This design was run with modified .lib files in place of the original ASAP7 PDK's. Gate delays, capacitances and power were changed (see the excerpt below), so these are not the results of the original ASAP7. The PDK's .lef, .gds and wire RC files are unchanged.

`src/rtl/unidade_de_execucao_pkg.sv`:
```
// Shared definitions for the execution sequencer: opcodes, instruction field
// positions, FSM states and default widths.
package unidade_de_execucao_pkg;

    localparam int unsigned DATA_WIDTH_DEF = 32;
    localparam int unsigned ADDR_WIDTH_DEF = 4;

    localparam int unsigned OPC_LSB   = 28;
    localparam int unsigned RD_LSB    = 24;
    localparam int unsigned RS1_LSB   = 20;
    localparam int unsigned RS2_LSB   = 16;
    localparam int unsigned IMM_LSB   = 0;
    localparam int unsigned IMM_WIDTH = 16;

    typedef enum logic [3:0] {
        OP_NOP  = 4'h0,
        OP_ADD  = 4'h1,
        OP_SUB  = 4'h2,
        OP_AND  = 4'h3,
        OP_OR   = 4'h4,
        OP_XOR  = 4'h5,
        OP_SLL  = 4'h6,
        OP_SRL  = 4'h7,
        OP_ADDI = 4'h8,
        OP_LUI  = 4'h9,
        OP_SLT  = 4'hA
    } opcode_e;

    typedef enum logic [1:0] {
        S_IDLE  = 2'd0,
        S_READ  = 2'd1,
        S_EXEC  = 2'd2,
        S_WRITE = 2'd3
    } state_e;

    // Every legal opcode except NOP produces a register result.
    function automatic logic writes_rd(input logic [3:0] op);
        return (op != OP_NOP) && (op <= OP_SLT);
    endfunction

endpackage

```
`src/rtl/unidade_de_execucao_ula.sv`:
```
// Combinational ALU: result, signed overflow for ADD/SUB/ADDI, and illegal
// opcode flag.
module ula
    import unidade_de_execucao_pkg::*;
#(
    parameter int unsigned DATA_WIDTH = DATA_WIDTH_DEF
) (
    input  logic [3:0]            opcode_i,
    input  logic [DATA_WIDTH-1:0] a_i,
    input  logic [DATA_WIDTH-1:0] b_i,
    input  logic [IMM_WIDTH-1:0]  imm_i,
    output logic [DATA_WIDTH-1:0] result_o,
    output logic                  overflow_o,
    output logic                  illegal_o
);

    localparam int unsigned MSB = DATA_WIDTH - 1;
    localparam int unsigned SHW = $clog2(DATA_WIDTH);

    logic [DATA_WIDTH-1:0] imm_sext;
    logic [DATA_WIDTH-1:0] imm_zext;
    logic [DATA_WIDTH-1:0] sum;
    logic [DATA_WIDTH-1:0] diff;
    logic [DATA_WIDTH-1:0] sum_imm;

    assign imm_sext = {{(DATA_WIDTH-IMM_WIDTH){imm_i[IMM_WIDTH-1]}}, imm_i};
    assign imm_zext = {{(DATA_WIDTH-IMM_WIDTH){1'b0}}, imm_i};
    assign sum      = a_i + b_i;
    assign diff     = a_i - b_i;
    assign sum_imm  = a_i + imm_sext;

    always_comb begin
        result_o   = '0;
        overflow_o = 1'b0;
        illegal_o  = 1'b0;
        case (opcode_i)
            OP_NOP: ;
            OP_ADD: begin
                result_o   = sum;
                overflow_o = (a_i[MSB] == b_i[MSB]) && (sum[MSB] != a_i[MSB]);
            end
            OP_SUB: begin
                result_o   = diff;
                overflow_o = (a_i[MSB] != b_i[MSB]) && (diff[MSB] != a_i[MSB]);
            end
            OP_AND:  result_o = a_i & b_i;
            OP_OR:   result_o = a_i | b_i;
            OP_XOR:  result_o = a_i ^ b_i;
            OP_SLL:  result_o = a_i << b_i[SHW-1:0];
            OP_SRL:  result_o = a_i >> b_i[SHW-1:0];
            OP_ADDI: begin
                result_o   = sum_imm;
                overflow_o = (a_i[MSB] == imm_sext[MSB]) && (sum_imm[MSB] != a_i[MSB]);
            end
            OP_LUI:  result_o = imm_zext << IMM_WIDTH;
            OP_SLT:  result_o[0] = ($signed(a_i) < $signed(b_i));
            default: illegal_o = 1'b1;
        endcase
    end

endmodule

```
`src/rtl/unidade_de_execucao.sv`:
```
// Four-state issue/read/execute/writeback sequencer driving a 16x32 register
// bank with registered read outputs.
module unidade_de_execucao
    import unidade_de_execucao_pkg::*;
#(
    parameter int unsigned DATA_WIDTH = DATA_WIDTH_DEF,
    parameter int unsigned ADDR_WIDTH = ADDR_WIDTH_DEF
) (
    input  logic                  Clock_in,
    input  logic                  Signal_reset,
    input  logic [31:0]           Instr_in,
    input  logic                  Instr_valid,
    output logic                  Instr_ready,
    output logic [ADDR_WIDTH-1:0] Read_1,
    output logic [ADDR_WIDTH-1:0] Read_2,
    output logic                  Signal_read,
    input  logic [DATA_WIDTH-1:0] Out_1,
    input  logic [DATA_WIDTH-1:0] Out_2,
    output logic [ADDR_WIDTH-1:0] Address_to_write,
    output logic [DATA_WIDTH-1:0] Data_to_write,
    output logic                  Signal_write,
    output logic                  Done,
    output logic                  Error,
    output logic                  Zero,
    output logic                  Overflow
);

    state_e                state_q, state_d;
    logic [31:0]           instr_q, instr_d;
    logic [ADDR_WIDTH-1:0] waddr_q, waddr_d;
    logic [DATA_WIDTH-1:0] wdata_q, wdata_d;
    logic                  zero_q, zero_d;
    logic                  ovf_q, ovf_d;

    logic [3:0]            opcode;
    logic [DATA_WIDTH-1:0] alu_result;
    logic                  alu_overflow;
    logic                  alu_illegal;

    assign opcode = instr_q[OPC_LSB +: 4];

    ula #(
        .DATA_WIDTH(DATA_WIDTH)
    ) u_ula (
        .opcode_i  (opcode),
        .a_i       (Out_1),
        .b_i       (Out_2),
        .imm_i     (instr_q[IMM_LSB +: IMM_WIDTH]),
        .result_o  (alu_result),
        .overflow_o(alu_overflow),
        .illegal_o (alu_illegal)
    );

    always_ff @(posedge Clock_in) begin
        if (Signal_reset) begin
            state_q <= S_IDLE;
        end else begin
            state_q <= state_d;
        end
    end

    always_comb begin
        state_d      = state_q;
        Instr_ready  = 1'b0;
        Signal_read  = 1'b0;
        Signal_write = 1'b0;
        Done         = 1'b0;
        Error        = 1'b0;
        unique case (state_q)
            S_IDLE: begin
                Instr_ready = 1'b1;
                if (Instr_valid) begin
                    state_d = S_READ;
                end
            end
            S_READ: begin
                Signal_read = 1'b1;
                state_d     = S_EXEC;
            end
            S_EXEC: begin
                state_d = S_WRITE;
            end
            S_WRITE: begin
                Signal_write = writes_rd(opcode);
                Done         = 1'b1;
                Error        = alu_illegal;
                state_d      = S_IDLE;
            end
            default: state_d = S_IDLE;
        endcase
    end

    // The instruction is only replaced at accept, so the read addresses can be
    // taken straight from the latch and still hold between instructions.
    assign Read_1           = instr_q[RS1_LSB +: ADDR_WIDTH];
    assign Read_2           = instr_q[RS2_LSB +: ADDR_WIDTH];
    assign Address_to_write = waddr_q;
    assign Data_to_write    = wdata_q;
    assign Zero             = zero_q;
    assign Overflow         = ovf_q;

    always_comb begin
        instr_d = instr_q;
        waddr_d = waddr_q;
        wdata_d = wdata_q;
        zero_d  = zero_q;
        ovf_d   = ovf_q;
        if (state_q == S_IDLE && Instr_valid) begin
            instr_d = Instr_in;
        end
        if (state_q == S_EXEC) begin
            waddr_d = instr_q[RD_LSB +: ADDR_WIDTH];
            wdata_d = alu_result;
            if (writes_rd(opcode)) begin
                zero_d = (alu_result == '0);
                ovf_d  = alu_overflow;
            end
        end
    end

    always_ff @(posedge Clock_in) begin
        if (Signal_reset) begin
            instr_q <= '0;
            waddr_q <= '0;
            wdata_q <= '0;
            zero_q  <= 1'b0;
            ovf_q   <= 1'b0;
        end else begin
            instr_q <= instr_d;
            waddr_q <= waddr_d;
            wdata_q <= wdata_d;
            zero_q  <= zero_d;
            ovf_q   <= ovf_d;
        end
    end

endmodule

```
`config.mk`:
```
export PLATFORM = asap7
export DESIGN_NAME = unidade_de_execucao
export DESIGN_NICKNAME = d
export VERILOG_FILES = /design/src/rtl/unidade_de_execucao_pkg.sv /design/src/rtl/unidade_de_execucao_ula.sv /design/src/rtl/unidade_de_execucao.sv
export SDC_FILE = /design/constraint.sdc
export NUM_CORES = 1
export LEC_CHECK = 0
export BUFFER_PORTS_ARGS = -buffer_cell BUFx2_ASAP7_75t_R
export CORE_ASPECT_RATIO = 0.6
export CORE_MARGIN = 1
export CORE_UTILIZATION = 54
export CORNER = TC
export DETAILED_ROUTE_END_ITERATION = 6
export PLACE_DENSITY = 0.77
export SLEW_MARGIN = 20
export SYNTH_ARGS = -nofsm -noshare
export SYNTH_HDL_FRONTEND = slang
export SYNTH_SLANG_ARGS = --single-unit
export TC_NLDM_LIB_FILES = /design/modified/asap7sc7p5t_AO_RVT_TT_nldm_211120.lib /design/modified/asap7sc7p5t_INVBUF_RVT_TT_nldm_220122.lib /design/modified/asap7sc7p5t_OA_RVT_TT_nldm_211120.lib /design/modified/asap7sc7p5t_SIMPLE_RVT_TT_nldm_211120.lib /design/modified/asap7sc7p5t_SEQ_RVT_TT_nldm_220123.lib
```
`constraint.sdc`:
```
# times in ps, capacitances in fF
create_clock -name Clock_in -period 2790 [get_ports Clock_in]
set_input_delay 418.5 -clock Clock_in [delete_from_list [all_inputs] [get_ports Clock_in]]
set_output_delay 418.5 -clock Clock_in [all_outputs]
set_load 5 [all_outputs]
```
`asap7_excerpts/config.mk`:
```
# Some lines of asap7/config.mk
# A value set with ?= is a default, which the design's own settings replace.
export DONT_USE_CELLS          = *x1p*_ASAP7* *xp*_ASAP7*
export DONT_USE_CELLS          += SDF* ICG*
export PLACE_DENSITY ?= 0.60
export MIN_ROUTING_LAYER       ?= M2
export MIN_CLK_ROUTING_LAYER   ?= M4
export MAX_ROUTING_LAYER       ?= M7
```
`asap7_excerpts/tech.lef`:
```
# Some lines of asap7/lef/asap7_tech_1x_201209.lef
LAYER M1
  TYPE ROUTING ;
  DIRECTION VERTICAL ;
  PITCH 0.036 ;
  WIDTH 0.018 ;
END M1
LAYER M2
  TYPE ROUTING ;
  DIRECTION HORIZONTAL ;
  WIDTH 0.018 ;
  PITCH 0.045 0.036 ;
END M2
LAYER M3
  TYPE ROUTING ;
  DIRECTION VERTICAL ;
  PITCH 0.036 ;
  WIDTH 0.018 ;
END M3
LAYER M4
  TYPE ROUTING ;
  DIRECTION HORIZONTAL ;
  PITCH 0.048 ;
  WIDTH 0.024 ;
END M4
LAYER M5
  TYPE ROUTING ;
  DIRECTION VERTICAL ;
  PITCH 0.048 ;
  WIDTH 0.024 ;
END M5
LAYER M6
  TYPE ROUTING ;
  DIRECTION HORIZONTAL ;
  PITCH 0.064 ;
  WIDTH 0.032 ;
END M6
LAYER M7
  TYPE ROUTING ;
  DIRECTION VERTICAL ;
  PITCH 0.064 ;
  WIDTH 0.032 ;
  TYPE ROUTING ;
  DIRECTION VERTICAL ;
END M7
# Some lines of asap7/lef/asap7sc7p5t_28_R_1x_220121a.lef
SITE asap7sc7p5t
  CLASS CORE ;
  SIZE 0.054 BY 0.270 ;
END asap7sc7p5t
```
`asap7_excerpts/setRC.tcl`:
```
# Some lines of asap7/setRC.tcl
# Resistance in kohm and capacitance in fF, per um of wire. Final timing uses extracted values instead.
set_layer_rc -layer M2 -resistance 4.62311E-02 -capacitance 1.84542E-01
set_layer_rc -layer M3 -resistance 3.63251E-02 -capacitance 1.53955E-01
set_layer_rc -layer M4 -resistance 2.03083E-02 -capacitance 1.89434E-01
set_layer_rc -layer M5 -resistance 1.93005E-02 -capacitance 1.71593E-01
set_layer_rc -layer M6 -resistance 1.18619E-02 -capacitance 1.76146E-01
set_layer_rc -layer M7 -resistance 1.25311E-02 -capacitance 1.47030E-01
set_wire_rc -signal -resistance 3.23151E-02 -capacitance 1.73323E-01
set_wire_rc -clock -resistance 5.13971E-02 -capacitance 1.44549E-01
```
`asap7_excerpts/modified/cells.lib`:
```
/* modified .lib: these are not the original PDK's values */
/* An excerpt, not the whole library; the values are the modified ones that the flow read. Cells:
   for some kinds of gate, the type with the most total area after synthesis of the first run. It
   also covers part of the worst setup path after synthesis of the first run. Delay tables are given
   for some arcs of that path, cut to the rows and columns near its slews and loads. Of an arc's
   conditions, only those that set its delay on the path are kept. The other tables are samples, cut
   to their first index points. All files have the units and conditions of the first. Other cells,
   attributes and tables are omitted. */
/* /design/modified/asap7sc7p5t_AO_RVT_TT_nldm_211120.lib (modified) */
library (asap7sc7p5t_AO_RVT_TT_nldm_211120) {
  delay_model : table_lookup;
  capacitive_load_unit (1,ff);
  leakage_power_unit : "1pW";
  time_unit : "1ps";
  voltage_unit : "1V";
  nom_voltage : 0.7;
  lu_table_template (delay_template_7x7_x1) {
    variable_1 : input_net_transition;
    variable_2 : total_output_net_capacitance;
  }
  power_lut_template (power_template_7x7_x1) {
    variable_1 : input_transition_time;
    variable_2 : total_output_net_capacitance;
  }
  cell (AO21x1_ASAP7_75t_R) {
    area : 0.08748;
    leakage_power () {
      value : 124.973;
    }
    pin (Y) {
      direction : output;
      function : "(A1 * A2) + (B)";
      max_capacitance : 46.08;
      internal_power () {
        related_pin : "B";
        when : "(!A1 * !A2)";
        rise_power (power_template_7x7_x1) {
          index_1 ("5, 10");
          index_2 ("0.72, 1.44");
          values ( \
            "0.205176, 0.213406", \
            "0.196731, 0.204496" \
          );
        }
      }
    }
    pin (A1) {
      direction : input;
      capacitance : 0.4337;
      rise_capacitance : 0.4337;
      fall_capacitance : 0.427034;
    }
    pin (A2) {
      direction : input;
      capacitance : 0.444616;
      rise_capacitance : 0.444616;
      fall_capacitance : 0.444296;
    }
    pin (B) {
      direction : input;
      capacitance : 0.445175;
      rise_capacitance : 0.440318;
      fall_capacitance : 0.445175;
    }
  }
  cell (AO33x2_ASAP7_75t_R) {
    area : 0.1458;
    pin (Y) {
      direction : output;
      function : "(A1 * A2 * A3) + (B1 * B2 * B3)";
      max_capacitance : 92.16;
      timing () {
        related_pin : "B1";
        timing_sense : positive_unate;
        timing_type : combinational;
        when : "(A1 * A2 * !A3 * B2 * B3)";
        cell_rise (delay_template_7x7_x1) {
          index_1 ("5, 10, 20");
          index_2 ("1.44, 2.88");
          values ( \
            "38.7369, 44.8994", \
            "40.58, 46.7443", \
            "44.6349, 50.775" \
          );
        }
      }
    }
    pin (A1) {
      direction : input;
      capacitance : 0.384296;
      rise_capacitance : 0.380491;
      fall_capacitance : 0.384296;
    }
    pin (A2) {
      direction : input;
      capacitance : 0.334593;
      rise_capacitance : 0.334593;
      fall_capacitance : 0.332303;
    }
    pin (A3) {
      direction : input;
      capacitance : 0.360489;
      rise_capacitance : 0.360489;
      fall_capacitance : 0.357817;
    }
    pin (B1) {
      direction : input;
      capacitance : 0.409848;
      rise_capacitance : 0.40956;
      fall_capacitance : 0.409848;
    }
    pin (B2) {
      direction : input;
      capacitance : 0.364953;
      rise_capacitance : 0.364953;
      fall_capacitance : 0.359428;
    }
    pin (B3) {
      direction : input;
      capacitance : 0.381447;
      rise_capacitance : 0.381447;
      fall_capacitance : 0.37539;
    }
  }
}
/* /design/modified/asap7sc7p5t_INVBUF_RVT_TT_nldm_220122.lib (modified) */
library (asap7sc7p5t_INVBUF_RVT_TT_nldm_211120) {
  lu_table_template (delay_template_7x7_x1) {
    variable_1 : input_net_transition;
    variable_2 : total_output_net_capacitance;
  }
  cell (BUFx2_ASAP7_75t_R) {
    area : 0.0729;
    leakage_power () {
      value : 118.691;
    }
    pin (Y) {
      direction : output;
      function : "A";
      max_capacitance : 92.16;
    }
    pin (A) {
      direction : input;
      capacitance : 0.630449;
      rise_capacitance : 0.630449;
      fall_capacitance : 0.630391;
    }
  }
  cell (BUFx3_ASAP7_75t_R) {
    area : 0.08748;
    pin (Y) {
      direction : output;
      function : "A";
      max_capacitance : 92.16;
      timing () {
        related_pin : "A";
        timing_sense : positive_unate;
        timing_type : combinational;
        cell_rise (delay_template_7x7_x1) {
          index_1 ("10, 20");
          index_2 ("1.44, 2.88, 5.76");
          values ( \
            "24.2934, 27.6944, 33.685", \
            "28.967, 32.3343, 38.2846" \
          );
        }
      }
    }
    pin (A) {
      direction : input;
      capacitance : 0.742916;
      rise_capacitance : 0.742916;
      fall_capacitance : 0.742888;
    }
  }
  cell (INVx1_ASAP7_75t_R) {
    area : 0.04374;
    leakage_power () {
      value : 34.2764;
    }
    pin (Y) {
      direction : output;
      function : "!A";
      max_capacitance : 46.08;
      timing () {
        related_pin : "A";
        timing_sense : negative_unate;
        timing_type : combinational;
        cell_rise (delay_template_7x7_x1) {
          index_1 ("10, 20, 40, 80");
          index_2 ("1.44, 2.88, 5.76");
          values ( \
            "11.8482, 17.6592, 29.3128", \
            "15.574, 21.5879, 33.1067", \
            "21.1126, 28.8008, 40.7611", \
            "28.6858, 39.5155, 55.406" \
          );
        }
      }
    }
    pin (A) {
      direction : input;
      capacitance : 0.737714;
      rise_capacitance : 0.737714;
      fall_capacitance : 0.73738;
    }
  }
}
/* /design/modified/asap7sc7p5t_OA_RVT_TT_nldm_211120.lib (modified) */
library (asap7sc7p5t_OA_RVT_TT_nldm_211120) {
  lu_table_template (delay_template_7x7_x1) {
    variable_1 : input_net_transition;
    variable_2 : total_output_net_capacitance;
  }
  power_lut_template (power_template_7x7_x1) {
    variable_1 : input_transition_time;
    variable_2 : total_output_net_capacitance;
  }
  cell (OA211x2_ASAP7_75t_R) {
    area : 0.11664;
    leakage_power () {
      value : 79.223;
    }
    pin (Y) {
      direction : output;
      function : "(A1 * B * C) + (A2 * B * C)";
      max_capacitance : 92.16;
      internal_power () {
        related_pin : "C";
        when : "(!A1 * A2 * B)";
        rise_power (power_template_7x7_x1) {
          index_1 ("5, 10");
          index_2 ("1.44, 2.88, 5.76");
          values ( \
            "0.295571, 0.305279, 0.317684", \
            "0.292475, 0.302402, 0.315659" \
          );
        }
      }
    }
    pin (A1) {
      direction : input;
      capacitance : 0.458806;
      rise_capacitance : 0.454136;
      fall_capacitance : 0.458806;
    }
    pin (A2) {
      direction : input;
      capacitance : 0.485894;
      rise_capacitance : 0.485652;
      fall_capacitance : 0.485894;
    }
    pin (B) {
      direction : input;
      capacitance : 0.370183;
      rise_capacitance : 0.370183;
      fall_capacitance : 0.364296;
    }
    pin (C) {
      direction : input;
      capacitance : 0.380187;
      rise_capacitance : 0.380187;
      fall_capacitance : 0.372105;
    }
  }
  cell (OA221x2_ASAP7_75t_R) {
    area : 0.23328;
    pin (Y) {
      direction : output;
      function : "(A1 * B1 * C) + (A1 * B2 * C) + (A2 * B1 * C) + (A2 * B2 * C)";
      max_capacitance : 92.16;
      timing () {
        related_pin : "C";
        timing_sense : positive_unate;
        timing_type : combinational;
        when : "(A1 * !A2 * B1 * !B2)";
        cell_rise (delay_template_7x7_x1) {
          index_1 ("20, 40");
          index_2 ("1.44, 2.88");
          values ( \
            "38.4878, 44.1353", \
            "45.6988, 51.4964" \
          );
        }
      }
    }
    pin (A1) {
      direction : input;
      capacitance : 0.814091;
      rise_capacitance : 0.814091;
      fall_capacitance : 0.806059;
    }
    pin (A2) {
      direction : input;
      capacitance : 0.872421;
      rise_capacitance : 0.872421;
      fall_capacitance : 0.857361;
    }
    pin (B1) {
      direction : input;
      capacitance : 0.796738;
      rise_capacitance : 0.796738;
      fall_capacitance : 0.789791;
    }
    pin (B2) {
      direction : input;
      capacitance : 0.857802;
      rise_capacitance : 0.857802;
      fall_capacitance : 0.844156;
    }
    pin (C) {
      direction : input;
      capacitance : 0.844237;
      rise_capacitance : 0.843738;
      fall_capacitance : 0.844237;
    }
  }
}
/* /design/modified/asap7sc7p5t_SIMPLE_RVT_TT_nldm_211120.lib (modified) */
library (asap7sc7p5t_SIMPLE_RVT_TT_nldm_211120) {
  lu_table_template (delay_template_7x7_x1) {
    variable_1 : input_net_transition;
    variable_2 : total_output_net_capacitance;
  }
  cell (AND2x2_ASAP7_75t_R) {
    area : 0.08748;
    leakage_power () {
      value : 80.8844;
    }
    pin (Y) {
      direction : output;
      function : "(A * B)";
      max_capacitance : 92.16;
    }
    pin (A) {
      direction : input;
      capacitance : 0.575158;
      rise_capacitance : 0.575158;
      fall_capacitance : 0.559423;
    }
    pin (B) {
      direction : input;
      capacitance : 0.626323;
      rise_capacitance : 0.62597;
      fall_capacitance : 0.626323;
    }
  }
  cell (AND4x1_ASAP7_75t_R) {
    area : 0.10206;
    pin (Y) {
      direction : output;
      function : "(A * B * C * D)";
      max_capacitance : 46.08;
      timing () {
        related_pin : "C";
        timing_sense : positive_unate;
        timing_type : combinational;
        cell_rise (delay_template_7x7_x1) {
          index_1 ("10, 20, 40, 80");
          index_2 ("0.72, 1.44");
          values ( \
            "47.3339, 53.848", \
            "50.1975, 56.7076", \
            "55.4445, 62.0158", \
            "63.4553, 70.2057" \
          );
        }
      }
    }
    pin (A) {
      direction : input;
      capacitance : 0.707598;
      rise_capacitance : 0.706221;
      fall_capacitance : 0.707598;
    }
    pin (B) {
      direction : input;
      capacitance : 0.6575;
      rise_capacitance : 0.6575;
      fall_capacitance : 0.643991;
    }
    pin (C) {
      direction : input;
      capacitance : 0.653672;
      rise_capacitance : 0.653672;
      fall_capacitance : 0.637947;
    }
    pin (D) {
      direction : input;
      capacitance : 0.675657;
      rise_capacitance : 0.675657;
      fall_capacitance : 0.660214;
    }
  }
  cell (FAx1_ASAP7_75t_R) {
    area : 0.20412;
    pin (CON) {
      direction : output;
      function : "(!A * !B) + (!A * !CI) + (!B * !CI)";
      max_capacitance : 46.08;
      timing () {
        related_pin : "CI";
        timing_sense : negative_unate;
        timing_type : combinational;
        when : "(!A * B)";
        cell_rise (delay_template_7x7_x1) {
          index_1 ("10, 20, 40");
          index_2 ("0.72, 1.44");
          values ( \
            "25.0904, 32.347", \
            "28.8629, 36.2285", \
            "36.8534, 44.4799" \
          );
        }
      }
    }
    pin (SN) {
      direction : output;
      function : "(A * B * !CI) + (A * !B * CI) + (!A * B * CI) + (!A * !B * !CI)";
      max_capacitance : 46.08;
    }
    pin (A) {
      direction : input;
      capacitance : 1.46157;
      rise_capacitance : 1.45863;
      fall_capacitance : 1.46157;
    }
    pin (B) {
      direction : input;
      capacitance : 1.59737;
      rise_capacitance : 1.59669;
      fall_capacitance : 1.59737;
    }
    pin (CI) {
      direction : input;
      capacitance : 1.19557;
      rise_capacitance : 1.19384;
      fall_capacitance : 1.19557;
    }
  }
  cell (MAJx2_ASAP7_75t_R) {
    area : 0.13122;
    leakage_power () {
      value : 184.843;
    }
    pin (Y) {
      direction : output;
      function : "(A * B) + (A * C) + (B * C)";
      max_capacitance : 92.16;
    }
    pin (A) {
      direction : input;
      capacitance : 0.478094;
      rise_capacitance : 0.477803;
      fall_capacitance : 0.478094;
    }
    pin (B) {
      direction : input;
      capacitance : 0.902168;
      rise_capacitance : 0.895016;
      fall_capacitance : 0.902168;
    }
    pin (C) {
      direction : input;
      capacitance : 0.767208;
      rise_capacitance : 0.767208;
      fall_capacitance : 0.766542;
    }
  }
  cell (NAND2x1_ASAP7_75t_R) {
    area : 0.08748;
    leakage_power () {
      value : 58.3907;
    }
    pin (Y) {
      direction : output;
      function : "(!A) + (!B)";
      max_capacitance : 46.08;
      timing () {
        related_pin : "B";
        timing_sense : negative_unate;
        timing_type : combinational;
        cell_rise (delay_template_7x7_x1) {
          index_1 ("20, 40");
          index_2 ("0.72, 1.44, 2.88");
          values ( \
            "21.2934, 26.8478, 36.2424", \
            "28.4414, 36.0197, 47.8179" \
          );
        }
      }
    }
    pin (A) {
      direction : input;
      capacitance : 0.891165;
      rise_capacitance : 0.891165;
      fall_capacitance : 0.858574;
    }
    pin (B) {
      direction : input;
      capacitance : 0.891298;
      rise_capacitance : 0.889959;
      fall_capacitance : 0.891298;
    }
  }
  cell (NOR2x1_ASAP7_75t_R) {
    area : 0.08748;
    leakage_power () {
      value : 67.2915;
    }
    pin (Y) {
      direction : output;
      function : "(!A * !B)";
      max_capacitance : 46.08;
      timing () {
        related_pin : "A";
        timing_sense : negative_unate;
        timing_type : combinational;
        cell_fall (delay_template_7x7_x1) {
          index_1 ("20, 40, 80");
          index_2 ("0.72, 1.44, 2.88");
          values ( \
            "15.8468, 19.0551, 24.7048", \
            "21.0067, 25.5083, 32.5554", \
            "28.4042, 34.1139, 43.8461" \
          );
        }
      }
    }
    pin (A) {
      direction : input;
      capacitance : 0.811102;
      rise_capacitance : 0.780632;
      fall_capacitance : 0.811102;
    }
    pin (B) {
      direction : input;
      capacitance : 0.823916;
      rise_capacitance : 0.823916;
      fall_capacitance : 0.821915;
    }
  }
  cell (OR3x1_ASAP7_75t_R) {
    area : 0.08748;
    leakage_power () {
      value : 64.2112;
    }
    pin (Y) {
      direction : output;
      function : "(A) + (B) + (C)";
      max_capacitance : 46.08;
    }
    pin (A) {
      direction : input;
      capacitance : 0.526443;
      rise_capacitance : 0.526443;
      fall_capacitance : 0.524577;
    }
    pin (B) {
      direction : input;
      capacitance : 0.492225;
      rise_capacitance : 0.482151;
      fall_capacitance : 0.492225;
    }
    pin (C) {
      direction : input;
      capacitance : 0.49248;
      rise_capacitance : 0.481466;
      fall_capacitance : 0.49248;
    }
  }
  cell (OR5x1_ASAP7_75t_R) {
    area : 0.11664;
    pin (Y) {
      direction : output;
      function : "(A) + (B) + (C) + (D) + (E)";
      max_capacitance : 46.08;
      timing () {
        related_pin : "E";
        timing_sense : positive_unate;
        timing_type : combinational;
        cell_rise (delay_template_7x7_x1) {
          index_1 ("20, 40, 80");
          index_2 ("0.72, 1.44");
          values ( \
            "23.8981, 27.1918", \
            "30.0104, 33.3089", \
            "38.6039, 41.9993" \
          );
        }
      }
    }
    pin (A) {
      direction : input;
      capacitance : 0.459828;
      rise_capacitance : 0.459828;
      fall_capacitance : 0.458614;
    }
    pin (B) {
      direction : input;
      capacitance : 0.418004;
      rise_capacitance : 0.407759;
      fall_capacitance : 0.418004;
    }
    pin (C) {
      direction : input;
      capacitance : 0.416525;
      rise_capacitance : 0.405987;
      fall_capacitance : 0.416525;
    }
    pin (D) {
      direction : input;
      capacitance : 0.417086;
      rise_capacitance : 0.406766;
      fall_capacitance : 0.417086;
    }
    pin (E) {
      direction : input;
      capacitance : 0.45029;
      rise_capacitance : 0.439223;
      fall_capacitance : 0.45029;
    }
  }
  cell (XNOR2x2_ASAP7_75t_R) {
    area : 0.16038;
    leakage_power () {
      value : 212.883;
    }
    pin (Y) {
      direction : output;
      function : "(A * B) + (!A * !B)";
      max_capacitance : 92.16;
      timing () {
        related_pin : "A";
        timing_sense : positive_unate;
        timing_type : combinational;
        when : "B";
        cell_rise (delay_template_7x7_x1) {
          index_1 ("5, 10, 20");
          index_2 ("1.44, 2.88, 5.76");
          values ( \
            "21.4503, 25.0704, 31.2872", \
            "22.5813, 26.2009, 32.4189", \
            "24.7835, 28.391, 34.5859" \
          );
        }
      }
    }
    pin (A) {
      direction : input;
      capacitance : 0.787851;
      rise_capacitance : 0.784398;
      fall_capacitance : 0.787851;
    }
    pin (B) {
      direction : input;
      capacitance : 0.761682;
      rise_capacitance : 0.761682;
      fall_capacitance : 0.676974;
    }
  }
}
/* /design/modified/asap7sc7p5t_SEQ_RVT_TT_nldm_220123.lib (modified) */
library (asap7sc7p5t_SEQ_RVT_TT_nldm_220123) {
  lu_table_template (delay_template_7x7) {
    variable_1 : input_net_transition;
    variable_2 : total_output_net_capacitance;
  }
  power_lut_template (passive_power_template_7x1) {
    variable_1 : input_transition_time;
  }
  cell (DFFHQNx1_ASAP7_75t_R) {
    area : 0.2916;
    leakage_power () {
      value : 153.924;
    }
    pin (QN) {
      direction : output;
      function : "IQN";
      max_capacitance : 46.08;
      timing () {
        related_pin : "CLK";
        timing_sense : non_unate;
        timing_type : rising_edge;
        cell_rise (delay_template_7x7) {
          index_1 ("5, 10, 20");
          index_2 ("0.72, 1.44");
          values ( \
            "55.7939, 61.5926", \
            "57.8474, 63.6527", \
            "61.7248, 67.5318" \
          );
        }
      }
    }
    pin (CLK) {
      direction : input;
      capacitance : 0.550694;
      rise_capacitance : 0.550382;
      fall_capacitance : 0.550694;
      internal_power () {
        when : "(!D * !QN)";
        fall_power (passive_power_template_7x1) {
          index_1 ("5, 10");
          values ( \
            "0.728773, 0.724414" \
          );
        }
      }
    }
    pin (D) {
      direction : input;
      capacitance : 0.648234;
      rise_capacitance : 0.648234;
      fall_capacitance : 0.644619;
    }
    ff (IQN,IQNN) {
      clocked_on : "CLK";
      next_state : "!D";
    }
  }
}
```
# results with the modified .lib
* Yosys cells after proc, flatten, opt, wreduce, memory -nomap -nowiden
Index checks and enable logic that the tools add are counted.
Cells by class: reductions and logical operators 11, div/mod/pow operators 0, equal/unequal tests 20, muxes and demuxes 11, bitwise operators 3, multiply operators 0, add/subtract/negate cells 3, $lt $le $gt $ge 2, shift-type cells 2
Operator list (count):
- 31-bit one-hot mux with 9 select lines | 1
- 32-bit adder | 2
- 32-bit bitwise AND | 1
- 32-bit logical NOT | 1
- 32-bit less-than comparator | 1
- 32-bit bitwise OR | 1
- 32-bit by 5-bit left shift with 32-bit output | 1
- 32-bit by 5-bit >> shifter with 32-bit output | 1
- 32-bit subtractor | 1
- 32-bit bitwise XOR | 1
- 4-bit by 3-bit == test with 1-bit output, second input constant | 4
- 4-bit == test, second input constant | 3
- 11-bit OR reduction | 1
- 1-bit one-hot mux with 9 select lines | 1
- 4-bit by 2-bit == test with 1-bit output, second input constant | 2
- 2-bit one-hot mux with 4 select lines | 1
- 1-bit two-way mux | 6
- 1-bit logical AND | 5
- 2-bit == test, second input constant | 2
- 4-bit by 1-bit == test with 1-bit output, second input constant | 1
- 4-bit <= comparator, second input constant | 1
- 4-bit logical NOT | 1
- 1-bit != test | 4
- 4-bit nonzero test | 1
- 7 further kinds | 8
Storage, ports and cells: output and inout port bits 51, register bits 72, bits in latches 0, memories kept 0, memory bits (writable) 0, memory bits (read-only) 0, logic and storage cells 58

* Depth between registers and ports, before layout
Gate-level depths: netlist of the first run.
depth after elaboration 4, gate-level depth with buffers 22, gate-level depth less buffers 19

* Cells and area by module
A second synthesis of the first run with hierarchy kept.
Unflattened totals: cell total of the unflattened synthesis 2106, area total of the unflattened synthesis 222.141 µm²
Modules (own cells, without submodules):
- ula | area an instance 172.408 µm², cells an instance 1693, times used 1, seq. area each 0.000 µm²
- unidade_de_execucao | area an instance 49.732 µm², cells an instance 413, times used 1, seq. area each 20.995 µm²

* Least setup slack after synthesis of the first run
OpenSTA, ideal clock, no wires.
path type input to register, start point input Out_2[3], end point register zero_q, in the netlist Zero, arrival 1345.6 ps, path buffers 3, required time 2766.8 ps, library setup time 23.2 ps, cell stages on the path 22, slack 1421.2 ps, path through BUFx2 INVx1 AND3x1 AOI221x1 NAND2x1 AO221x1 AO211x2 AND3x1 NOR2x1 OA21x2 BUFx2 FAx1 OR5x1 AND4x1 OA221x2 AND5x1 AND5x1 AND5x1 AND4x1 AND4x1 AO33x2 BUFx3
On the way: cells in the longest elaborated chain, start to end 3, elaborated cells on any way between the ends 11, classes of those cells add/sub (2); order compare (1); shift (2); mux (2); bitwise (3); reduce/logical (1)
RTL lines:
- start, declared | line unidade_de_execucao.sv:18 | input logic [DATA_WIDTH-1:0] Out_2,
- 32-bit subtractor (tied with other cells) | line unidade_de_execucao_ula.sv:29 | assign diff = a_i - b_i;
- 31-bit one-hot mux with 9 select lines or 1-bit one-hot mux with 9 select lines (tied branches) | line unidade_de_execucao_ula.sv:36 | case (opcode_i)
- 32-bit logical NOT * | line unidade_de_execucao.sv:115 | zero_d = (alu_result == '0);
- end signal, assigned | line unidade_de_execucao.sv:132 | zero_q <= zero_d;
- end, declared | line unidade_de_execucao.sv:32 | logic zero_q, zero_d;
Every way passes the cells marked *; elsewhere a longest branch is shown, timed or not. A chain may end at the register's enable or synchronous reset.

* Worst setup path in the final report of the first run
start point input Out_2[2], end point register zero_q, in the netlist Zero
The elaborated chain is that of the path after synthesis.

* Cells and area after synthesis of the first run, for the excerpt's cell types
Cells by type:
- DFFHQNx1 | count 72, area 20.995 µm²
- OA211x2 | count 178, area 20.762 µm²
- AO21x1 | count 201, area 17.583 µm²
- BUFx2 | count 227, area 16.548 µm²
- NAND2x1 | count 142, area 12.422 µm²
- AND2x2 | count 135, area 11.810 µm²
- XNOR2x2 | count 63, area 10.104 µm²
- INVx1 | count 166, area 7.261 µm²
- MAJx2 | count 54, area 7.086 µm²
- OR3x1 | count 67, area 5.861 µm²
- NOR2x1 | count 56, area 4.899 µm²
- AND4x1 | count 33, area 3.368 µm²
- OA221x2 | count 9, area 2.100 µm²
- OR5x1 | count 9, area 1.050 µm²
- FAx1 | count 4, area 0.816 µm²
- BUFx3 | count 9, area 0.787 µm²
- AO33x2 | count 1, area 0.146 µm²
- types not in the excerpt (28) | count 691, area 87.451 µm²
- total | count 2117, area 231.049 µm²

* Slew, load and delay along the worst setup path after synthesis of the first run
OpenSTA, ideal clock, no wires.
Launch: path type input to register, input arrival 418.5 ps
Arcs:
- BUFx2 | arc A to Y, edges fall to fall, input slew 0.0 ps, load capacitance 5.72 fF, arc delay 35.5 ps, output arrival 454.0 ps
- INVx1 | arc A to Y, edges fall to rise, input slew 33.4 ps, load capacitance 5.51 fF, arc delay 37.2 ps, output arrival 491.2 ps
- AND3x1 | arc B to Y, edges rise to rise, input slew 54.2 ps, load capacitance 0.68 fF, arc delay 50.4 ps, output arrival 541.6 ps
- AOI221x1 | arc C to Y, edges rise to fall, input slew 21.1 ps, load capacitance 0.89 fF, arc delay 21.7 ps, output arrival 563.3 ps
- NAND2x1 | arc B to Y, edges fall to rise, input slew 39.3 ps, load capacitance 2.84 fF, arc delay 47.1 ps, output arrival 610.4 ps
- AO221x1 | arc B1 to Y, edges rise to rise, input slew 55.0 ps, load capacitance 1.59 fF, arc delay 54.5 ps, output arrival 664.9 ps
- AO211x2 | arc A2 to Y, edges rise to rise, input slew 28.4 ps, load capacitance 1.71 fF, arc delay 43.8 ps, output arrival 708.7 ps
- AND3x1 | arc A to Y, edges rise to rise, input slew 19.4 ps, load capacitance 1.31 fF, arc delay 45.4 ps, output arrival 754.1 ps
- NOR2x1 | arc A to Y, edges rise to fall, input slew 28.7 ps, load capacitance 0.52 fF, arc delay 17.1 ps, output arrival 771.2 ps
- OA21x2 | arc A1 to Y, edges fall to fall, input slew 16.1 ps, load capacitance 0.63 fF, arc delay 37.5 ps, output arrival 808.7 ps
- BUFx2 | arc A to Y, edges fall to fall, input slew 13.2 ps, load capacitance 2.72 fF, arc delay 34.1 ps, output arrival 842.9 ps
- FAx1 | arc CI to CON, edges fall to rise, input slew 19.7 ps, load capacitance 0.44 fF, arc delay 25.9 ps, output arrival 868.7 ps
- OR5x1 | arc E to Y, edges rise to rise, input slew 39.6 ps, load capacitance 0.65 fF, arc delay 29.6 ps, output arrival 898.3 ps
- AND4x1 | arc C to Y, edges rise to rise, input slew 11.2 ps, load capacitance 0.84 fF, arc delay 48.8 ps, output arrival 947.1 ps
- OA221x2 | arc C to Y, edges rise to rise, input slew 24.7 ps, load capacitance 1.45 fF, arc delay 40.2 ps, output arrival 987.3 ps
- AND5x1 | arc B to Y, edges rise to rise, input slew 18.9 ps, load capacitance 0.56 fF, arc delay 61.3 ps, output arrival 1048.6 ps
- AND5x1 | arc C to Y, edges rise to rise, input slew 24.3 ps, load capacitance 0.56 fF, arc delay 65.3 ps, output arrival 1113.9 ps
- AND5x1 | arc C to Y, edges rise to rise, input slew 24.1 ps, load capacitance 0.65 fF, arc delay 65.9 ps, output arrival 1179.8 ps
- AND4x1 | arc C to Y, edges rise to rise, input slew 25.6 ps, load capacitance 0.66 fF, arc delay 51.1 ps, output arrival 1230.9 ps
- AND4x1 | arc B to Y, edges rise to rise, input slew 22.4 ps, load capacitance 0.41 fF, arc delay 47.1 ps, output arrival 1278.0 ps
- AO33x2 | arc B1 to Y, edges rise to rise, input slew 19.0 ps, load capacitance 0.74 fF, arc delay 41.2 ps, output arrival 1319.2 ps
- BUFx3 | arc A to Y, edges rise to rise, input slew 18.5 ps, load capacitance 0.65 fF, arc delay 26.4 ps, output arrival 1345.6 ps
At the end point: arrival 1345.6 ps, required time 2766.8 ps, slack 1421.2 ps

# results with the modified .lib
==> results of run 1 <==
## kinds of logic (layout without fill, tap and decap cells)
family	Yosys count	after routing
flip-flops	72	72
adder cells (fa/ha/maj)	58	58
AND/OR/NAND/NOR	628	628
XOR/XNOR	106	106
AO/OA/AOI/OAI	849	849
buffers and inverters	404	354
## stage by stage
| step | setup WS, ps | total power, mW | utilization |
|---|---|---|---|
| after CTS | 1358 | 0.2405 | 0.5491 |
| after floorplan | 1421 | 0.1834 | - |
| final | 1309 | 0.2440 | 0.5491 |
| after global placement | 1265 | 0.1987 | 0.5425 |
| after global routing | 1312 | 0.2477 | 0.5491 |
| after detailed placement | 1259 | 0.2000 | 0.5432 |
## final cells by class
cell class | count | area [um2]
clock buffers | 11 | 1.852
well taps | 148 | 4.316
flip-flops and latches | 72 | 21.01
repair buffers | 171 | 12.93
fillers | 2217 | 191.6
multi-input cells | 1641 | 185.3
inverters | 167 | 7.319
clock inverters | 5 | 0.6707
## cells in the mapped netlist, types with 17 or more instances
cell      count
OR4x1        24
XOR2x2       43
AOI221x1     18
AND3x1       62
MAJx2        54
OA211x2     178
AO32x1       18
AND4x1       33
AO22x1       54
AOI21x1      48
OA21x2      151
OAI21x1      21
AND2x2      135
OA222x2      17
NOR2x1       56
OA22x2       21
OR3x1        67
NAND2x1     142
BUFx2       227
AO221x1      43
OR2x2        63
AOI211x1     25
XNOR2x2      63
DFFHQNx1     72
AO21x1      201
INVx1       166
## report_power, final
group	switching [mW]	total [mW]	leakage, nW	internal [mW]
sequential	0.00276	0.0463	10.9	0.0436
combinational	0.0631	0.156	123	0.0928
clock	0.0155	0.0417	2.57	0.0262
total	0.0814	0.244	137	0.163
## per-layer routing
layer,wire (um),part of all wire,global-route usage,vias to the layer above
M3,3040,0.39,0.2816,2740
M7,0,0,0,-
M4,2025,0.26,0.1518,339
M5,209,0.027,0.02680,50
M6,58,0.0075,0.005521,0
M2,2412,0.31,0.3931,11444
M1,-,-,-,7638
## layout by cell type (no fill, tap or decap), types with 21 or more instances in the layout
cell type    n
NOR2x1      56
OA211x2    178
AO22x1      54
XNOR2x2     63
AND4x1      33
DFFHQNx1    71
XOR2x2      43
OA22x2      21
BUFx2      149
MAJx2       54
NAND2x1    142
OA21x2     151
OR4x1       24
AOI21x1     48
AOI211x1    25
AND2x2     135
AO21x1     201
OAI21x1     21
OR2x2       63
AND3x1      62
OR3x1       67
INVx1      166
AO221x1     43
## worst max-delay path by stage
stage,startpoint,to,slack (ps),cells past startpoint
2_1_floorplan,Out_2[3],Zero,1421,22
5_1_grt,Out_2[2],Zero,1312,22
3_3_place_gp,Out_2[2],Zero,1265,22
6_report,Out_2[2],Zero,1309,22
3_5_place_dp,Out_2[2],Zero,1259,22
4_1_cts,Out_2[2],Zero,1358,22
## critical path: stages
cell and delay, ps:
BUFx2 22, BUFx3 71, INVx1 28, BUFx3 75
NAND2x1 38, AO221x1 56, NAND2x1 48, AO221x1 68
AO211x2 54, AND3x1 50, NOR2x1 18, OA21x2 47
FAx1 40, OR5x1 36, AND4x1 51, OA221x2 43
AND5x1 65, AND5x1 69, AND5x1 69, AND4x1 52
AND4x1 49, AO33x2 42
## registers in the layout, indices dropped and copies added, names as in the netlist
| signal | flops |
|---|---|
| Address_to_write | 4 |
| Zero | 1 |
| instr_q | 32 |
| Overflow | 1 |
| state_q | 2 |
| Data_to_write | 32 |
==> qor.csv, run 1 <==
metric;value;unit
fraction of layout cells with a size suffix above 1;0.4635;
largest net degree at the start of global routing;83;
Finished Layout Cells;2215;
r2r endpoint;Zero;
Leak;136.9;nW
CTS tree;built;
synthesized net count;2220;
Seq/Total Area, Yosys;0.09087;
die height;18.02;um
Clk Latency, worst-skew pair;90;ps
yosys warns;1;
P per Cell Area;1046;nW/um2
Clock Root Buffer;BUFx8;
maxcap violations;0;
Cell Rows;59;
# resized after CTS;0;
Avg Inst Size Synth;0.1091;um2
Worst Hold Path EP;Data_to_write[24];
VDD IR max;0.4813;mV
die footprint;517.3;um2
via count;22211;
First-pass DRT Iterations;6;
Antenna diodes;0;
clk buf depth;2;
Fin. Hold Viols;0;
Post-Route Setup TNS;0;ps
crit path capture type;flip-flop;
core area;424.9;um2
main combinational cell family by area after synthesis;compound AO/OA/AOI/OAI gates;
drt wl/cell;3.498;um
compound-gate portion of the synthesized area;0.4422;
Arr. time, crit path;1551;ps
Port Buffers;149;
Fmax achieved;0.6754;GHz
Avg Vias per Cell;10.03;
global-route wire length before repair;11.06;mm
placed instance area;230.8;um2
total grt overflow;0;
Adder-Cell Fraction of Synth Area;0.03420;
Remaining DRCs;0;
Hold Crit Depth;1;
worst rel slew slack;0.2155;
Synth async-reset ratio;0;
Crit Path Max Fanout;42;
slew of the pin with the lowest slew margin;251.0;ps
final setup fails;0;
I/O pin cnt;150;
xor/xnor cell area share of the yosys netlist;0.07358;
final WL;7.747;mm
Synth Flop Type;DFFHQNx1;
Iter 0 DRT Violations;931;
CTS clk-pin slew, worst paths;28;ps
Worst Hold Class;flip-flop to flip-flop;
share of the synthesized area in the top cell type;0.09087;
Synth Register Bits;72;
cell count after synthesis;2117;
max-slew violation count;0;
RSZ-0062 raised after global routing;no;
top post-synthesis cells by area;DFFHQNx1, OA211x2, AO21x1;
Setup Skew;6.549;ps
placed insts;2199;
fin crit share;0.5307;
worst reg2reg setup slack;1837;ps
worst-case reg-to-reg path depth;12;
CTS buffer count;9;
H-tree depth;3;
Netlist cell types;45;
nets@finish;2165;
CTS Sinks;72;
fraction of the mapped netlist area in simple logic gates;0.2518;
Placer Congestion;0.7671;
Setup Crit Path Kind;input pin to flip-flop;
final instance area;233.4;um2
Detail Placement HPWL;6.167;mm
Min-Delay Startpoint;Data_to_write[24];
worst hold slack;78.75;ps
cell accounting for the most synthesized area;DFFHQNx1;
Startpoint Class;input pin;
hold buffers post-CTS;0;
Initial Utilization;0.5437;
post-route ant nets;0;
Layout area overhead;0.9972;%
status;finished clean;
worst reg2reg startpoint;instr_q[31];
Netlist Area Pre-Place;231.0;um2
Die X;28.70;um
CP required;2861;ps
number of global-route vias before repair;18336;
Post-CTS Repair Setup Buffers;0;
total track usage;0.1726;
Period minus WS final;1481;ps
(Power assumes the default switching activity.)
==> inputs of run 2 (changes only) <==
Settings changed: PLACE_DENSITY 0.77 to 0.8.
Clock period 2790 ps to 1275 ps, I/O delays scaled along.
# results with the modified .lib
==> qor.csv, run 2 (synthesis gave the netlist of run 1 again) <==
metric;value;unit;change
Clk pwr share;0.177;;+0.006
Initial Utilization;0.5437;;unchanged
total track usage;0.1736;;+0.0009336
Layout Utilization;0.5504;;+0.001304
fraction of layout cells with a size suffix above 1;0.4650;;+0.001553
commonest non-fill, non-tap cells in the layout;AO21x1, OA211x2, INVx1, OA21x2, BUFx2;;
M2 wire length;2.385;mm;-1.1%
via count;22520;;+1.4%
clk buf depth;2;;unchanged
First-pass DRT Iterations;5;;-1
Combinational Power Share;0.634;;-0.005
r2r endpoint;Zero;;
VDD IR max;1.040;mV;+120%
Hold Crit Depth;1;;unchanged
worst reg2reg setup slack;314;ps;-1522 ps
final setup fails;0;;unchanged
largest net degree at the start of global routing;91;;+9.6%
fin crit share;0.8908;;
slew of the pin with the lowest slew margin;244.7;ps;-6.335 ps
Startpoint Class;input pin;;
die height;18.02;um;unchanged
CP required;1346;ps;-1514 ps
CTS buffer count;9;;unchanged
sequential share of power;0.189;;about the same
max-slew violation count;0;;unchanged
Clock Root Buffer;BUFx8;;
Avg Vias per Cell;10.14;;+1.1%
Net Sw Frac;0.3323;;-0.001184
CTS tree;built;;
die footprint;517.3;um2;unchanged
Setup Skew;5.656;ps;-0.8931 ps
H-tree depth;3;;unchanged
worst reg2reg startpoint;instr_q[30];;
Detail Placement HPWL;6.211;mm;+0.73%
CTS clk-pin slew, worst paths;31;ps;+4 ps
core area;424.9;um2;unchanged
maxcap violations;0;;unchanged
Leak;137.3;nW;+0.30%
Setup Crit Path Kind;input pin to flip-flop;;
final WL;7.838;mm;+1.2%
Worst Hold Path EP;Data_to_write[2];;
Min-Delay Startpoint;Data_to_write[2];;
Worst Hold Class;flip-flop to flip-flop;;
Placer Congestion;0.7344;;-4.3%
Iter 0 DRT Violations;907;;-2.6%
post-route ant nets;0;;unchanged
CTS Sinks;72;;unchanged
Fin. Hold Viols;0;;unchanged
status;finished clean;;
RSZ-0062 raised after global routing;no;;
commonest non-fill, non-tap cell in the layout;AO21x1;;
total grt overflow;0;;unchanged
Cell Rows;59;;unchanged
Crit Path Max Fanout;13;;-69%
Post-CTS Repair Setup Buffers;0;;unchanged
global-route wire length before repair;11.07;mm;+0.12%
routed wl M3;3.042;mm;about the same
# resized after CTS;0;;unchanged
Remaining DRCs;0;;unchanged
Fmax achieved;0.8805;GHz;
top sig layer;M7;;
Switch Pwr;0.1787;mW;+120%
Post-Route Setup TNS;0;ps;unchanged
I/O pin cnt;150;;unchanged
worst rel slew slack;0.2353;;+0.01980
hold buffers post-CTS;0;;unchanged
number of global-route vias before repair;18566;;+1.3%
Layout area overhead;1.237;%;
Antenna diodes;0;;unchanged
Die X;28.70;um;unchanged
drt wl/cell;3.529;um;+0.90%
Clk Latency, worst-skew pair;91;ps;about the same
Period minus WS final;1136;ps;
nets@finish;2171;;+0.28%
P per Cell Area;2299;nW/um2;+120%
WL M4;1.988;mm;-1.8%
Port Buffers;149;;unchanged
P_int;0.3590;mW;+120%
worst-case reg-to-reg path depth;13;;+1
Arr. time, crit path;1207;ps;-344 ps
crit path capture type;flip-flop;;
run 2: cell types whose count changed in the layout (fill, tap and decap cells not counted):
| cell | before | now |
|---|---|---|
| BUFx10 | 1 | 0 |
| BUFx16f | 0 | 1 |
| BUFx3 | 20 | 27 |
| BUFx6f | 2 | 1 |
| INVx3 | 2 | 3 |
| INVx5 | 2 | 1 |
run 2: layer usage:
layer,global-route usage,vias up
M7,0,-
M2,0.3825,11608
M6,0.02185,2
M4,0.1495,397
M3,0.2820,2777
M1,-,7651
M5,0.03576,85
run 2: critical path, cell delays in order:
cell,delay (ps)
BUFx2,50
INVx1,49
OA21x2,54
AO221x1,47
NAND2x1,51
AO221x1,69
AO211x2,55
AND3x1,53
NOR2x1,19
OA21x2,48
FAx1,36
OR5x1,35
AND4x1,53
OA221x2,43
AND5x1,64
AND5x1,69
AND5x1,68
AND4x1,54
AND4x1,49
AO33x2,42
run 2: power by group through the flow:
stage | clock network [mW] | registers [mW] | logic [mW]
finish | 0.0950 | 0.102 | 0.341
global route | 0.0973 | 0.102 | 0.346
CTS | 0.0951 | 0.101 | 0.334
detailed placement | 0 | 0.105 | 0.333
global placement | 0 | 0.105 | 0.330
floorplan | 0 | 0.102 | 0.299
run 2: cell type report:
class / count / area (um2)
Fill cell: 2221 / 191.0
Sequential cell: 72 / 21.01
Clock inverter: 5 / 0.6415
Inverter: 167 / 7.319
Clock buffer: 11 / 1.968
Tap cell: 148 / 4.316
Multi-Input combinational cell: 1641 / 185.3
Timing Repair Buffer: 177 / 13.40
run 2: worst max path at each step:
stage / startpoint / end / slack (ps)
3_3_place_gp: Out_1[2] / Zero / 84
6_report: Out_1[2] / Zero / 139
5_1_grt: Out_1[2] / Zero / 131
2_1_floorplan: Out_2[3] / Zero / 133
4_1_cts: Out_1[2] / Zero / 166
3_5_place_dp: Out_1[2] / Zero / 73
run 2: through the flow:
stage	hold slack, ps	cells	power (mW)	setup slack [ps]	instance area, um2
floorplan	72.03	2117	0.4012	133.4	231.0
global placement	75.18	2205	0.4353	83.81	231.3
detailed placement	77.22	2205	0.4382	73.28	231.3
CTS	77.46	2221	0.5302	166.4	233.9
global route	81.81	2221	0.5454	130.9	233.9
finish	77.27	2221	0.5378	139.3	233.9
==> inputs of run 3 (changes only) <==
Settings changed: CORE_UTILIZATION 54 to 40, PLACE_DENSITY 0.8 to not set.
# results with the modified .lib
==> qor.csv, run 3 (synthesis gave the netlist of run 1 again) <==
metric;value;unit;change
status;finished clean;;
worst slack, placed;62.31;ps;-10.97 ps
Arr. time, crit path;1213;ps;+6 ps
Avg Vias per Cell;10.04;;-1.0%
First-pass DRT Iterations;4;;-1
number of global-route vias before repair;18458;;-0.58%
Fmax achieved;0.8733;GHz;-0.82%
Initial Utilization;0.4060;;-0.1377
VDD IR max;0.8749;mV;-16%
placed instance area;233.7;um2;+1.0%
slew of the pin with the lowest slew margin;257.7;ps;+12.94 ps
worst rel slew slack;0.1948;;-0.04045
Placer Congestion;0.6901;;-6.0%
Post-Route Setup TNS;0;ps;unchanged
Clock Root Buffer;BUFx8;;
CP peak stage delay;70;ps;about the same
final WL;8.834;mm;+13%
fraction of layout cells with a size suffix above 1;0.4696;;+0.004605
nets@finish;2191;;+0.92%
Leak;138.7;nW;+1.0%
Iter 0 DRT Violations;753;;-17%
Remaining DRCs;0;;unchanged
Antenna diodes;0;;unchanged
final setup margin;129.9;ps;-9.412 ps
CTS Sinks;72;;unchanged
Finished Layout Cells;2262;;+1.8%
commonest non-fill, non-tap cells in the layout;AO21x1, OA211x2, INVx1, OA21x2, BUFx2;;
drt wl/cell;3.905;um;+11%
CTS buffer count;9;;unchanged
fin crit share;0.8982;;+0.007382
Detail Placement HPWL;7.166;mm;+15%
Worst Hold Class;flip-flop to flip-flop;;
H-tree depth;3;;unchanged
largest net degree at the start of global routing;65;;-29%
maxcap violations;0;;unchanged
M2 wire length;3.092;mm;+30%
post-route ant nets;0;;unchanged
Die X;33.03;um;+15%
via count;22701;;+0.80%
# resized after CTS;0;;unchanged
I/O pin cnt;150;;unchanged
Startpoint Class;input pin;;
Clk Latency, worst-skew pair;85;ps;-6 ps
Crit Path Max Fanout;12;;-1
routed wl M3;3.307;mm;+8.7%
CTS tree;built;;
die footprint;680.9;um2;+32%
core area;569.1;um2;+34%
Fin. Hold Viols;0;;unchanged
Post-CTS Repair Setup Buffers;0;;unchanged
CP required;1343;ps;-3 ps
Layout area overhead;2.057;%;
Setup Crit Path Kind;input pin to flip-flop;;
total power draw;0.5342;mW;-0.68%
RSZ-0062 raised after global routing;no;;
Filler cells;2950;;+33%
total grt overflow;0;;unchanged
total track usage;0.1485;;-0.02503
Period minus WS final;1145;ps;+9.412 ps
WL M4;2.154;mm;+8.4%
cell mode on critical path;AND4x1;;
global-route wire length before repair;12.14;mm;+9.7%
Cell Rows;68;;+15%
Setup Skew;4.583;ps;-1.073 ps
crit path capture type;flip-flop;;
CTS clk-pin slew, worst paths;24;ps;-7 ps
final instance area;235.8;um2;+0.81%
placed insts;2248;;+2.0%
slowest CP cell;AND5x1;;
crit-path cells;BUFx2 > INVx1 > NAND2x1 > AO21x1 > AND4x1 > AO221x1 > AO211x2 > AND3x1 > NOR2x1 > OA21x2 > FAx1 > OR5x1 > AND4x1 > OA221x2 > AND5x1 > AND5x1 > AND5x1 > AND4x1 > AND4x1 > AO33x2;;
P per Cell Area;2265;nW/um2;-1.5%
Port Buffers;149;;unchanged
max-slew violation count;0;;unchanged
commonest non-fill, non-tap cell in the layout;AO21x1;;
clk buf depth;2;;unchanged
final setup fails;0;;unchanged
hold buffers post-CTS;0;;unchanged
die height;20.62;um;+14%
-- run 3: power by group --
group / switching (mW) / internal (mW)
logic: 0.142 / 0.205
clock network: 0.0283 / 0.0572
registers: 0.00661 / 0.0954
total: 0.177 / 0.357
-- run 3: worst paths after layout --
check	startpoint	to	slack (ps)	cells after the start
setup / recovery	Out_1[6]	Zero	130	20
hold / removal	Data_to_write[2]	Data_to_write[2]	75	1
setup reg to reg	instr_q[30]	Zero	352	13
hold reg to reg	Data_to_write[2]	Data_to_write[2]	75	1
-- run 3: per-stage QoR --
step / util / hold slack (ps)
final: 0.4144 / 75.00
after global routing: 0.4144 / 75.61
after CTS: 0.4144 / 75.64
after detailed placement: 0.4106 / 75.32
after global placement: 0.4106 / 75.34
after floorplan: - / 72.03
-- run 3: worst max-delay path: cells and delay by family --
family                   cells  cell delay, ps
buffers and inverters        2              98
AND/OR/NAND/NOR             11             581
AO/OA/AOI/OAI                6             293
adder cells (fa/ha/maj)      1              41
-- run 3: layout make-up --
type                       count  area [um2]  share of cell area
multi-input combinational   1641       185.3              0.7856
sequential                    72       21.01             0.08910
timing repair buffer         197       15.09             0.06400
inverter                     167       7.319             0.03104
tap                          171       4.986             0.02115
clock buffer                  12       1.968            0.008347
clock inverter                 2      0.1750           0.0007420
-- run 3: routing by layer --
metal	up-vias	share of wire	global-route usage
M3	2541	0.37	0.2248
M4	238	0.24	0.1301
M2	12208	0.35	0.3573
M6	0	0.0029	0
M7	-	0	0
M1	7688	-	-
M5	26	0.029	0.02913
